[src/rtl/fetch_ctrl_if.sv]
`timescale 1ns/1ps
`default_nettype none
// ============================================================================
// Module   : fetch_ctrl_if
// Brief    : Shared memory-port bundle between the fetch controller (master)
//            and the external memory (slave). One transaction is held with
//            mreq until the memory answers with a one-cycle mack.
// Revision : 1.0  initial release
// ============================================================================
interface fetch_ctrl_if #(
  parameter int AW = 20
);
  logic          mreq;    // transaction request, held until mack
  logic          mwe;     // 1 = write
  logic [AW-4:0] madr;    // 64-bit word address
  logic [63:0]   mwdata;  // write data
  logic          mack;    // one-cycle completion pulse
  logic [63:0]   mdata;   // read data, valid with mack

  modport master (
    output mreq, mwe, madr, mwdata,
    input  mack, mdata
  );

  modport slave (
    input  mreq, mwe, madr, mwdata,
    output mack, mdata
  );
endinterface
`default_nettype wire

[src/rtl/fetch_ctrl.sv]
`timescale 1ns/1ps
`default_nettype none
// ============================================================================
// Module   : fetch_ctrl
// Brief    : Code-fetch sequencer and memory-port arbiter. Fetches bursts of
//            64-bit code words into the prefetch queue and shares the memory
//            port with execution-unit data accesses, which win at every word
//            boundary.
// Revision : 1.0  initial release
// ============================================================================
module fetch_ctrl #(
  parameter int BURST = 4,
  parameter int AW    = 20
) (
  input  logic          iClk,
  input  logic          iRst,
  // decode buffer side
  input  logic          iFetchReq,
  input  logic          iJump,
  input  logic [AW-1:0] iJumpAdr,
  output logic          oAckWr,
  output logic [63:0]   oWrData,
  output logic [2:0]    oMemIndex,
  output logic          oAckCnt,
  // execution-unit data side
  input  logic          iDReq,
  input  logic          iDWe,
  input  logic [AW-4:0] iDAdr,
  input  logic [63:0]   iDWData,
  output logic          oDAck,
  output logic [63:0]   oDRData,
  // shared memory port
  fetch_ctrl_if.master  mem
);

  typedef enum logic [1:0] {
    IDLE  = 2'd0,
    FETCH = 2'd1,
    DATA  = 2'd2
  } state_t;

  state_t        state;
  state_t        state_nx;

  logic [AW-4:0] fadr;       // next code word address
  logic [2:0]    first_idx;  // byte offset reported with the first word after a jump
  logic [3:0]    cnt;        // words still to fetch in the current burst
  logic          pending;    // one-deep queued fetch request
  logic          drop;       // outstanding fetch was overtaken by a jump
  logic          gap;        // forces one idle cycle after every transaction

  logic          req_active;
  logic          macked;
  logic          start_burst;
  logic          word_ok;
  logic          fetch_end;
  logic          data_done;

  // State register
  always_ff @(posedge iClk) begin
    if (iRst) state <= IDLE;
    else      state <= state_nx;
  end

  // Next-state decode and memory-port drive
  always_comb begin
    state_nx    = state;
    start_burst = 1'b0;
    word_ok     = 1'b0;
    fetch_end   = 1'b0;
    data_done   = 1'b0;
    req_active  = (state != IDLE) && !gap;
    macked      = req_active && mem.mack;
    mem.mreq    = req_active;
    mem.mwe     = 1'b0;
    mem.madr    = '0;
    mem.mwdata  = '0;

    case (state)
      IDLE: begin
        if (iDReq) begin
          state_nx = DATA;
        end else if ((pending || iFetchReq) && !iJump) begin
          state_nx    = FETCH;
          start_burst = 1'b1;
        end
      end

      FETCH: begin
        mem.madr = fadr;
        if (macked) begin
          // A coincident jump discards the word just like an earlier one.
          if (drop || iJump) begin
            fetch_end = 1'b1;
            state_nx  = IDLE;
          end else begin
            word_ok = 1'b1;
            if (cnt == 4'd1) begin
              fetch_end = 1'b1;
              state_nx  = IDLE;
            end else if (iDReq) begin
              state_nx = DATA;
            end
          end
        end else if (iJump && !req_active) begin
          // Jump between beats: nothing in flight, abort right away.
          state_nx = IDLE;
        end
      end

      DATA: begin
        mem.mwe    = iDWe;
        mem.madr   = iDAdr;
        mem.mwdata = iDWData;
        if (macked) begin
          data_done = 1'b1;
          state_nx  = (cnt != 4'd0 && !iJump) ? FETCH : IDLE;
        end
      end

      default: state_nx = IDLE;
    endcase
  end

  // Fetch address, burst bookkeeping and registered handshake outputs
  always_ff @(posedge iClk) begin
    if (iRst) begin
      fadr      <= '0;
      first_idx <= '0;
      cnt       <= '0;
      pending   <= 1'b0;
      drop      <= 1'b0;
      gap       <= 1'b0;
      oAckWr    <= 1'b0;
      oWrData   <= '0;
      oMemIndex <= '0;
      oAckCnt   <= 1'b0;
      oDAck     <= 1'b0;
      oDRData   <= '0;
    end else begin
      gap       <= macked;
      oAckWr    <= 1'b0;
      oMemIndex <= '0;
      oDAck     <= 1'b0;

      if (start_burst) begin
        cnt     <= 4'(BURST);
        oAckCnt <= 1'b1;
      end

      if (word_ok) begin
        oAckWr    <= 1'b1;
        oWrData   <= mem.mdata;
        oMemIndex <= first_idx;
        first_idx <= '0;
        fadr      <= fadr + 1'b1;
        cnt       <= cnt - 4'd1;
      end

      if (fetch_end) begin
        oAckCnt <= 1'b0;
        drop    <= 1'b0;
      end

      if (data_done) begin
        oDAck   <= 1'b1;
        oDRData <= mem.mdata;
      end

      // Requests seen while a burst cannot start now are remembered once.
      if (iJump || start_burst) pending <= 1'b0;
      else if (iFetchReq)       pending <= 1'b1;

      // A jump overrides every address/count update made above.
      if (iJump) begin
        fadr      <= iJumpAdr[AW-1:3];
        first_idx <= iJumpAdr[2:0];
        cnt       <= '0;
        if (state == FETCH && req_active && !mem.mack) drop <= 1'b1;
        else                                           oAckCnt <= 1'b0;
      end
    end
  end

endmodule
`default_nettype wire

[src/flat_wrapper.sv]
// flat-port wrapper written by rule: the top's interface ports become plain ports
module fetch_ctrl_flat 
#(
  parameter int BURST = 4,
  parameter int AW    = 20
)
  (iClk, iRst, iFetchReq, iJump, iJumpAdr, oAckWr, oWrData, oMemIndex, oAckCnt, iDReq, iDWe, iDAdr, iDWData, oDAck, oDRData, mem_mreq, mem_mwe, mem_madr, mem_mwdata, mem_mack, mem_mdata);
  fetch_ctrl_if #(.AW(AW)) mem_i ();
  input  logic iClk;
  input  logic iRst;
  input  logic iFetchReq;
  input  logic iJump;
  input  logic [AW-1:0] iJumpAdr;
  output logic oAckWr;
  output logic [63:0] oWrData;
  output logic [2:0] oMemIndex;
  output logic oAckCnt;
  input  logic iDReq;
  input  logic iDWe;
  input  logic [AW-4:0] iDAdr;
  input  logic [63:0] iDWData;
  output logic oDAck;
  output logic [63:0] oDRData;
  output wire logic [$bits(mem_i.mreq)-1:0] mem_mreq;
  output wire logic [$bits(mem_i.mwe)-1:0] mem_mwe;
  output wire logic [$bits(mem_i.madr)-1:0] mem_madr;
  output wire logic [$bits(mem_i.mwdata)-1:0] mem_mwdata;
  input wire logic [$bits(mem_i.mack)-1:0] mem_mack;
  input wire logic [$bits(mem_i.mdata)-1:0] mem_mdata;
  assign mem_mreq = mem_i.mreq;
  assign mem_mwe = mem_i.mwe;
  assign mem_madr = mem_i.madr;
  assign mem_mwdata = mem_i.mwdata;
  assign mem_i.mack = mem_mack;
  assign mem_i.mdata = mem_mdata;
  fetch_ctrl #(.BURST(BURST), .AW(AW)) u_core (.iClk(iClk), .iRst(iRst), .iFetchReq(iFetchReq), .iJump(iJump), .iJumpAdr(iJumpAdr), .oAckWr(oAckWr), .oWrData(oWrData), .oMemIndex(oMemIndex), .oAckCnt(oAckCnt), .iDReq(iDReq), .iDWe(iDWe), .iDAdr(iDAdr), .iDWData(iDWData), .oDAck(oDAck), .oDRData(oDRData), .mem(mem_i));
endmodule
[config.mk]
export PLATFORM = ihp-sg13g2
export DESIGN_NAME = fetch_ctrl_flat
export DESIGN_NICKNAME = d
export VERILOG_FILES = /design/src/rtl/fetch_ctrl_if.sv /design/src/rtl/fetch_ctrl.sv /design/src/flat_wrapper.sv
export SDC_FILE = /design/constraint.sdc
export NUM_CORES = 1
export LEC_CHECK = 0
export BUFFER_PORTS_ARGS = -buffer_cell sg13g2_buf_2
export CAP_MARGIN = 20
export CORE_MARGIN = 24
export CORE_UTILIZATION = 40
export DETAILED_ROUTE_END_ITERATION = 10
export PLACE_DENSITY = 0.69
export SETUP_SLACK_MARGIN = 0.02
export SYNTH_ARGS = -nofsm -noshare
export SYNTH_HDL_FRONTEND = slang
export SYNTH_SLANG_ARGS = --single-unit
[constraint.sdc]
create_clock -name iClk -period 2.4 [get_ports iClk]
set_input_delay 0.48 -clock iClk [delete_from_list [all_inputs] [get_ports iClk]]
set_output_delay 0.48 -clock iClk [all_outputs]
set_load 0.05 [all_outputs]
==> results by group, run 1 <==
Final layout
  – P&R area growth vs syn: 45.1%
  – FILL cells: around 1900
  – N_diodes: 0
  – Finished Core Util: 0.592
  – Layout cell share with drive strength beyond 1: 0.290
  – Layout Nets: 1718
  – Non-Filler Instances: 1547

Min path
  – HP Class: flop to flop

Timing
  – Sum of negative setup slack: 0 ns
  – Post-route setup slack: roughly 0.29 ns
  – Final hold violations: 0
  – F_max: 473 MHz
  – Final Slew Violations: 0
  – Fin crit share: 0.881
  – Worst clock skew: 0.00338 ns
  – Hold slack: 0.263 ns
  – Final setup fails: 0
  – Worst-Margin Slew: 0.429 ns
  – Slew headroom: 0.829
  – Max-fanout violation count: 1
  – Minimum clock period: 2.11 ns
  – RSZ-0062 raised after global routing: false

Logic synthesis
  – Post-synthesis cell type count: 29
  – Mean Syn Cell Area: ~16 um^2
  – Seq/Total Area, Yosys: 0.560
  – Yosys reg bits: ~160
  – Top_reg_cell synth: dfrbpq_1
  – Synth warn: 1
  – Cells after Synth: 901
  – Synthesized area: between 0.01 and 0.015 mm^2

Clocking
  – CTS root buf: buf_8
  – CTS tree: done
  – Hold buffer count at CTS: 0
  – Clk Latency, worst-skew pair: 0.37 ns
  – Setup repair bufs after CTS: 0
  – CTS Sinks: between 150 and 200
  – TritonCTS Buffers: 49
  – Depth of the CTS H-tree: 5
  – PostCTS Resize Cnt: 0
  – Clock slew at reported path FFs: approximately 0.02 ns
  – CTS Buffer Depth: 3

Floorplan
  – Die height: 237 um
  – Top Ports: 389
  – Total core area: 0.0349 mm^2
  – Die Span X: 237 um
  – Starting Density: 0.408
  – Tapcells: 0
  – FP Rows: 49
  – Die area: 0.0561 mm^2

Detailed routing
  – Metal4 wire length: about 760 um
  – Vias: 7923
  – DRT iter0 DRCs: around 430
  – WL final: 42700 um
  – WL/cell: 27.6 um
  – WL Metal2: 22300 um
  – Drt via density: 5.12
  – Remaining DRCs: 0
  – Routed Antenna Nets: 0
  – WL Metal3: about 20000 um
  – Top sig layer: Metal5
  – DRT Pass-1 Iters: 4

Placement
  – DP Cell Count: 1495
  – IO Port Bufs: 388
  – GPL Wtd Cong: around 0.6
  – Setup slack at placement: roughly 0.3 ns
  – HPWL Detailed: between 30000 and 40000 um

Power and ir drop
  – Internal power: 6.10 mW
  – Static Leak: 1010 nW
  – Worst VDD drop: 0.0154 V
  – Sw power: 1.59 mW
  – Clock share of power: 0.373
  – Sw Share: 0.207
  – Power Density: 372 mW/mm^2
  – Combinational power share: 0.125
  – Seq pwr share: 0.502

Global routing
  – First-pass GRT wire length: 61400 um
  – Antenna violations before repair: 0
  – Grt ovf: 0
  – Vias in the first global route: 8304
  – Largest net degree at the start of global routing: 17
  – Gr usage total: 0.0977

Worst setup path
  – CP startpoint kind: flop
  – Crit path kind: flop to primary output
  – Critical Path AT: 1.63 ns
  – Critical Path Sink Type: primary output
  – Largest fanout on the critical path: 8
  – WP data required: 1.92 ns

Run status
  – Status: complete, but fails checks
  – Failing checks: max-fanout violations

Job
  – Max-cap viol count: 0
-- worst max-delay path, cell delays in order (launching register included) --
cell	delay, ns
dfrbpq_1	0.24
inv_1	0.09
nor2_1	0.24
buf_1	0.20
buf_1	0.18
a22oi_1	0.11
inv_1	0.05
buf_2	0.15
-- logic make-up after synthesis --
| logic type | Yosys count | synth area share |
|---|---|---|
| AND/OR/NAND/NOR | 426 | 0.239 |
| AO/OA/AOI/OAI | 203 | 0.134 |
| flip-flops | 163 | 0.560 |
| buffers and inverters | 99 | 0.0562 |
| multiplexers | 5 | 0.00636 |
| XOR/XNOR | 4 | 0.00407 |
| other | 1 | 0.000509 |
-- synth_stat cells, drive strengths merged (3+ instances only) --
cell type,number,area (um^2)
buf,73,660
inv,26,142
and3,3,38.1
nand2b,5,56.2
nor2,30,218
a21o,3,38.1
nand3,6,54.4
nand2,271,1970
nor4,9,131
nand4,4,43.5
xnor2,3,43.5
nor2b,11,99.8
dfrbpq,163,7990
a22oi,33,358
nor3,10,90.7
a21oi,154,1400
mux2,5,90.7
and2,72,653
o21ai,13,118
or2,3,27.2
-- worst paths after layout --
| kind | endpoint | slack [ns] | cells after the start | startpoint |
|---|---|---|---|---|
| setup / recovery | mem_madr[9] | 0.29 | 7 | u_core.state[1]$_SDFFE_PP0P_ |
| hold / removal | u_core.oMemIndex[2]$_SDFF_PP0_ | 0.26 | 1 | u_core.first_idx[2]$_SDFFE_PP0P_ |
| setup reg to reg | u_core.oWrData[12]$_SDFFE_PP0P_ | 0.57 | 9 | u_core.state[0]$_SDFFE_PP0P_ |
| hold reg to reg | u_core.oMemIndex[2]$_SDFF_PP0_ | 0.26 | 1 | u_core.first_idx[2]$_SDFFE_PP0P_ |
-- final cells by class --
cell class | count | area (um^2) | share of cell area
clock buffer | 49 | 1500 | 0.0727
clock inverter | 3 | 16.3 | 0.000789
inverter | 26 | 142 | 0.00684
multi-input combinational | 638 | 5470 | 0.264
sequential | 163 | 7990 | 0.386
tie | 163 | 1180 | 0.0572
timing repair buffer | 505 | 4390 | 0.212
-- power by group through the flow --
stage	clock [mW]	combinational (mW)	sequential, mW
4_1_cts	2.91	0.957	3.86
3_3_place_gp	0	0.946	3.89
5_1_grt	3.03	1.03	3.87
3_5_place_dp	0	0.954	3.89
2_1_floorplan	0	0.487	4.00
6_report	2.87	0.958	3.86
-- state kept, by name, indices dropped and copies added, names as in the netlist --
signal / flops
u_core.first_idx: 3
u_core.oDAck: 1
u_core.drop: 1
u_core.pending: 1
u_core.oMemIndex: 3
u_core.gap: 1
u_core.fadr: 17
u_core.oWrData: 64
u_core.oAckCnt: 1
u_core.cnt: 4
u_core.state: 2
u_core.oAckWr: 1
u_core.oDRData: 64
-- per-stage QoR --
step	total power, mW	cell area, um^2
3_5_place_dp	4.85	19200
2_1_floorplan	4.49	15400
5_1_grt	7.93	20700
3_3_place_gp	4.84	19200
4_1_cts	7.73	20700
6_report	7.69	20700
-- layout by cell type, fill, tap and decap left out --
cell type	synthesis	routed
or4_1	1	1
buf_4	7	2
buf_2	8	392
a21o_1	3	3
or2_1	3	3
nand2b_2	2	2
buf_1	54	111
tiehi	1	163
o21ai_1	13	13
nor4_2	3	3
and2_1	72	72
a21oi_1	154	154
and3_1	3	3
xor2_1	1	1
nand2_1	271	271
xnor2_1	3	3
nor2b_1	11	11
mux2_1	5	5
or3_1	1	1
nor2_1	30	30
dfrbpq_1	163	163
buf_16	0	16
nand4_1	4	4
nand2b_1	3	3
a22oi_1	33	33
buf_8	4	33
nor3_1	10	10
nor4_1	6	6
nand3_1	6	6
inv_1	26	29
-- metal layers --
metal   vias to the layer above  GRT usage
Metal3                      113      0.160
Metal5                        -          0
Metal2                     3591      0.237
Metal1                     4217          -
Metal4                        2   0.000705
(Power assumes the default switching activity.)
==> run 2: changes to the inputs <==
--- a/config.mk
+++ b/config.mk
@@ -7,6 +7,7 @@
 export LEC_CHECK = 0
 export BUFFER_PORTS_ARGS = -buffer_cell sg13g2_buf_2
 export CAP_MARGIN = 20
+export CORE_ASPECT_RATIO = 0.5
 export CORE_MARGIN = 24
 export CORE_UTILIZATION = 40
 export DETAILED_ROUTE_END_ITERATION = 10
==> results by group, run 2 (synthesized netlist as in run 1, its figures left out) <==
Final layout
  – Layout cell share with drive strength beyond 1: 0.288 (-0.00118)
  – Multi-input logic area: 0.00547 mm^2 (unchanged)
  – P&R area growth vs syn: 44.4%
  – Layout Nets: 1707 (-0.64%)
  – FILL cells: 1897 (-0.94%)
  – N_diodes: 0 (unchanged)
  – Largest regs: u_core.oDRData x64, u_core.oWrData x64, u_core.fadr x17
  – Register Area: 0.00799 mm^2 (unchanged)
  – Most frequent cells in the layout: 389 x buf_2, 271 x nand2_1, 163 x dfrbpq_1, 163 x tiehi, 154 x a21oi_1
  – Most common cell after layout, fill and taps aside: buf_2
  – Finished Core Util: 0.600 (+0.00815)

Detailed routing
  – WL/cell: 28.6 um (+3.7%)
  – WL final: 43900 um (+2.9%)
  – Vias: 8206 (+3.6%)
  – Drt via density: 5.34 (+4.3%)
  – DRT Pass-1 Iters: 4 (unchanged)
  – Routed Antenna Nets: 0 (unchanged)
  – Remaining DRCs: 0 (unchanged)
  – DRT iter0 DRCs: 431 (unchanged)

Global routing
  – Gr usage total: 0.0974 (-0.000282)
  – Antenna violations before repair: 0 (unchanged)
  – First-pass GRT wire length: 63500 um (+3.5%)
  – Largest net degree at the start of global routing: 17 (unchanged)
  – Grt ovf: 0 (unchanged)
  – Vias in the first global route: 8062 (-2.9%)

Worst setup path
  – Crit path kind: flop to primary output
  – Critical Path AT: 1.69 ns (+0.06 ns)
  – WP data required: 1.92 ns (about the same)
  – Critical Path Sink Type: primary output
  – CP startpoint kind: flop
  – Worst Reg-to-Reg Cells: 8 (-1)
  – Largest fanout on the critical path: 8 (unchanged)

Power and ir drop
  – Pwr Total: 7.69 mW (about the same)
  – Static Leak: 970 nW (-4.0%)
  – Worst VDD drop: 0.0161 V (+3.9%)
  – Power Density: 374 mW/mm^2 (+0.50%)

Clocking
  – PostCTS Resize Cnt: 0 (unchanged)
  – CTS root buf: buf_8
  – Setup repair bufs after CTS: 0 (unchanged)
  – Hold buffer count at CTS: 0 (unchanged)
  – CTS tree: done
  – CTS Sinks: 163 (unchanged)
  – Clock slew at reported path FFs: 0.03 ns (about the same)
  – TritonCTS Buffers: 49 (unchanged)
  – CTS Buffer Depth: 3 (unchanged)
  – Clk Latency, worst-skew pair: 0.37 ns (about the same)
  – Depth of the CTS H-tree: 5 (unchanged)

Timing
  – Sum of negative setup slack: 0 ns (unchanged)
  – Fin crit share: 0.904 (+0.0234)
  – F_max: 461 MHz (-2.6%)
  – Minimum clock period: 2.17 ns (+0.0562 ns)
  – Final hold violations: 0 (unchanged)
  – Max-fanout violation count: 1 (unchanged)
  – Worst-Margin Slew: 0.301 ns (-0.128 ns)
  – Final setup fails: 0 (unchanged)
  – Slew headroom: 0.880 (+0.0511)
  – Worst clock skew: 0.00476 ns (+0.00138 ns)
  – RSZ-0062 raised after global routing: false
  – Final Slew Violations: 0 (unchanged)

Floorplan
  – Die Span X: 315 um (+33%)
  – Die area: 0.0572 mm^2 (+2.0%)
  – Die height: 182 um (-23%)
  – Tapcells: 0 (unchanged)
  – Starting Density: 0.416 (+0.00762)
  – Top Ports: 389 (unchanged)
  – FP Rows: 34 (-31%)
  – Total core area: 0.0343 mm^2 (-1.8%)

Run status
  – Failing checks: max-fanout violations
  – Status: complete, but fails checks

Min path
  – HP Class: flop to flop
  – Hold depth: 1 (unchanged)

Placement
  – IO Port Bufs: 388 (unchanged)
  – GPL Wtd Cong: 0.554 (-8.3%)
  – HPWL Detailed: 37200 um (+3.6%)

Job
  – Max-cap viol count: 0 (unchanged)
[run 2: cell count changes in the layout (fill, tap and decap cells not counted), sizes merged]
cell  previous run  this run
buf            554       543
[run 2: routing by layer]
| layer | track usage | vias to the layer above | wire length [um] |
|---|---|---|---|
| Metal5 | 0 | - | 0 |
| Metal4 | 0.00178 | 0 | 1540 |
| Metal3 | 0.116 | 220 | 14300 |
| Metal2 | 0.290 | 3796 | 28100 |
| Metal1 | - | 4190 | - |
[run 2: path summary, 6_finish.rpt]
kind	startpoint	to	slack [ns]
hold / removal	u_core.first_idx[2]$_SDFFE_PP0P_	u_core.oMemIndex[2]$_SDFF_PP0_	0.27
setup / recovery	u_core.state[1]$_SDFFE_PP0P_	mem_mwdata[58]	0.23
hold reg to reg	u_core.first_idx[2]$_SDFFE_PP0P_	u_core.oMemIndex[2]$_SDFF_PP0_	0.27
setup reg to reg	u_core.state[0]$_SDFFE_PP0P_	u_core.oWrData[47]$_SDFFE_PP0P_	0.73
[run 2: final cells by class]
class	instances	share of cell area
clock buffers	49	0.0731
clock inverters	3	0.000793
inverters	26	0.00687
multi-input cells	638	0.266
flip-flops and latches	163	0.388
tie cells	163	0.0575
repair buffers	494	0.208
[run 2: power breakdown]
| group | switching, mW | internal (mW) | total (mW) |
|---|---|---|---|
| registers | 0.0455 | 3.82 | 3.86 |
| clock network | 0.898 | 1.98 | 2.88 |
| logic | 0.655 | 0.298 | 0.954 |
[run 2: through the flow]
| stage | hold WS [ns] | setup slack, ns | instances | instance area, um^2 |
|---|---|---|---|---|
| CTS | 0.267 | 0.178 | 1536 | 20600 |
| floorplan | 0.252 | 0.931 | 1063 | 15400 |
| global placement | 0.259 | 0.632 | 1484 | 19100 |
| detailed placement | 0.262 | 0.561 | 1484 | 19100 |
| global route | 0.263 | 0.0362 | 1536 | 20600 |
| finish | 0.270 | 0.230 | 1536 | 20600 |
[run 2: critical path, cell delays in order, from the launching register on]
cell and delay, ns:
dfrbpq_1 0.23, inv_1 0.12, nor2_1 0.23, buf_1 0.18
buf_1 0.13, buf_1 0.16, and2_1 0.13, buf_2 0.15
==> run 3: changes to the inputs <==
==> constraint.sdc (replaced) <==
create_clock -name iClk -period 2.4 [get_ports iClk]
set_input_delay 0.24 -clock iClk [delete_from_list [all_inputs] [get_ports iClk]]
set_output_delay 0.24 -clock iClk [all_outputs]
set_load 0.05 [all_outputs]
==> results by group, run 3 (synthesized netlist as in run 1, its figures left out) <==
Clocking
  – TritonCTS Buffers: 49 (unchanged)
  – Hold buffer count at CTS: 0 (unchanged)
  – Clk Latency, worst-skew pair: 0.37 ns (about the same)
  – CTS tree: done
  – CTS root buf: buf_8
  – CTS Buffer Depth: 3 (unchanged)
  – Clock slew at reported path FFs: 0.03 ns (about the same)
  – Depth of the CTS H-tree: 5 (unchanged)
  – PostCTS Resize Cnt: 0 (unchanged)
  – CTS Sinks: 163 (unchanged)
  – Setup repair bufs after CTS: 0 (unchanged)

Floorplan
  – Top Ports: 389 (unchanged)
  – Die area: 0.0572 mm^2 (unchanged)
  – FP Rows: 34 (unchanged)
  – Die height: 182 um (unchanged)
  – Starting Density: 0.416 (unchanged)
  – Tapcells: 0 (unchanged)
  – Die Span X: 315 um (unchanged)
  – Total core area: 0.0343 mm^2 (unchanged)

Placement
  – IO Port Bufs: 388 (unchanged)
  – GPL Wtd Cong: 0.562 (+1.3%)
  – Setup slack at placement: 0.692 ns (+0.131 ns)
  – HPWL Detailed: 37200 um (about the same)

Detailed routing
  – WL/cell: 28.9 um (+1.1%)
  – DRT iter0 DRCs: 503 (+17%)
  – Metal4 wire length: 1250 um (-19%)
  – Drt via density: 5.31 (-0.70%)
  – DRT Pass-1 Iters: 5 (+1)
  – Top sig layer: Metal4
  – Vias: 8101 (-1.3%)
  – Routed Antenna Nets: 0 (unchanged)
  – WL Metal2: 28500 um (+1.7%)
  – WL Metal3: 14400 um (+0.41%)
  – WL final: 44200 um (+0.54%)
  – Remaining DRCs: 0 (unchanged)

Global routing
  – Gr usage total: 0.0972 (-0.000132)
  – Largest net degree at the start of global routing: 17 (unchanged)
  – Antenna violations before repair: 0 (unchanged)
  – Vias in the first global route: 8066 (+0.050%)
  – First-pass GRT wire length: 63500 um (about the same)
  – Grt ovf: 0 (unchanged)

Timing
  – Hold slack: 0.0507 ns (-0.220 ns)
  – Post-route setup slack: 0.481 ns (+0.252 ns)
  – Fin crit share: 0.799 (-0.105)
  – Final hold violations: 0 (unchanged)
  – Worst-Margin Slew: 0.330 ns (+0.0296 ns)
  – Max-fanout violation count: 1 (unchanged)
  – Worst clock skew: 0.00644 ns (+0.00168 ns)
  – RSZ-0062 raised after global routing: false
  – Slew headroom: 0.868 (-0.0118)
  – F_max: 521 MHz (+13%)
  – Minimum clock period: 1.92 ns (-0.252 ns)
  – Sum of negative setup slack: 0 ns (unchanged)
  – Final Slew Violations: 0 (unchanged)
  – Final setup fails: 0 (unchanged)

Final layout
  – Layout Nets: 1698 (-0.53%)
  – Most frequent cells in the layout: 389 x buf_2, 271 x nand2_1, 163 x dfrbpq_1, 163 x tiehi, 154 x a21oi_1
  – N_diodes: 0 (unchanged)
  – Largest regs: u_core.oDRData x64, u_core.oWrData x64, u_core.fadr x17
  – Layout cell share with drive strength beyond 1: 0.290 (+0.00170)
  – Finished Core Util: 0.598 (-0.00190)
  – P&R area growth vs syn: 43.9%
  – Most common cell after layout, fill and taps aside: buf_2

Power and ir drop
  – Static Leak: 978 nW (+0.79%)
  – Pwr Total: 7.71 mW (+0.22%)
  – Worst VDD drop: 0.0120 V (-25%)
  – Power Density: 376 mW/mm^2 (+0.54%)

Job
  – Max-cap viol count: 0 (unchanged)

Worst setup path
  – Crit path kind: flop to primary output
  – WP data required: 2.16 ns (+0.24 ns)
  – Critical Path AT: 1.68 ns (about the same)
  – Largest fanout on the critical path: 8 (unchanged)
  – Critical Path Sink Type: primary output
  – CP startpoint kind: flop

Min path
  – HP Class: input port to flop

Run status
  – Status: complete, but fails checks
  – Failing checks: max-fanout violations
-- run 3: cell count changes in the layout (fill, tap and decap cells not counted), sizes merged --
cell	before	now
buf	543	534
-- run 3: metal layers --
| layer | up-vias | GRT usage |
|---|---|---|
| Metal1 | 4175 | - |
| Metal2 | 3751 | 0.291 |
| Metal3 | 175 | 0.116 |
| Metal4 | 0 | 0 |
| Metal5 | - | 0 |
-- run 3: final timing paths --
| path | to | cells past startpoint | slack [ns] | startpoint |
|---|---|---|---|---|
| worst max register to register | u_core.oWrData[45]$_SDFFE_PP0P_ | 8 | 0.71 | u_core.state[0]$_SDFFE_PP0P_ |
| worst min register to register | u_core.oMemIndex[2]$_SDFF_PP0_ | 1 | 0.28 | u_core.first_idx[2]$_SDFFE_PP0P_ |
| worst min-delay path | u_core.fadr[0]$_SDFFE_PP0P_ | 3 | 0.05 | iJumpAdr[3] |
| worst max-delay path | mem_mwdata[34] | 7 | 0.48 | u_core.state[0]$_SDFFE_PP0P_ |
-- run 3: metrics by stage --
stage                     cell area (um^2)  instances
after floorplan                      15400       1063
final                                20500       1527
after detailed placement             19000       1475
after global routing                 20500       1527
after global placement               19000       1475
after CTS                            20500       1527
-- run 3: area by class of cell --
cell class / count / area [um^2]
Fill cell: 1878 / 13800
Sequential cell: 163 / 7990
Multi-Input combinational cell: 638 / 5470
Timing Repair Buffer: 485 / 4230
Clock buffer: 49 / 1500
Tie cell: 163 / 1180
Inverter: 26 / 142
Clock inverter: 3 / 16.3
-- run 3: worst max-delay path, cell delays in order, from the launching register on --
cell,delay (ns)
dfrbpq_1,0.18
buf_1,0.15
nor2_1,0.17
buf_1,0.18
buf_1,0.18
buf_1,0.18
and2_1,0.13
buf_2,0.15
-- run 3: where the power goes --
part | switching, mW | internal [mW]
Clock | 0.914 | 1.98
Combinational | 0.657 | 0.296
Sequential | 0.0474 | 3.82
Total | 1.62 | 6.09
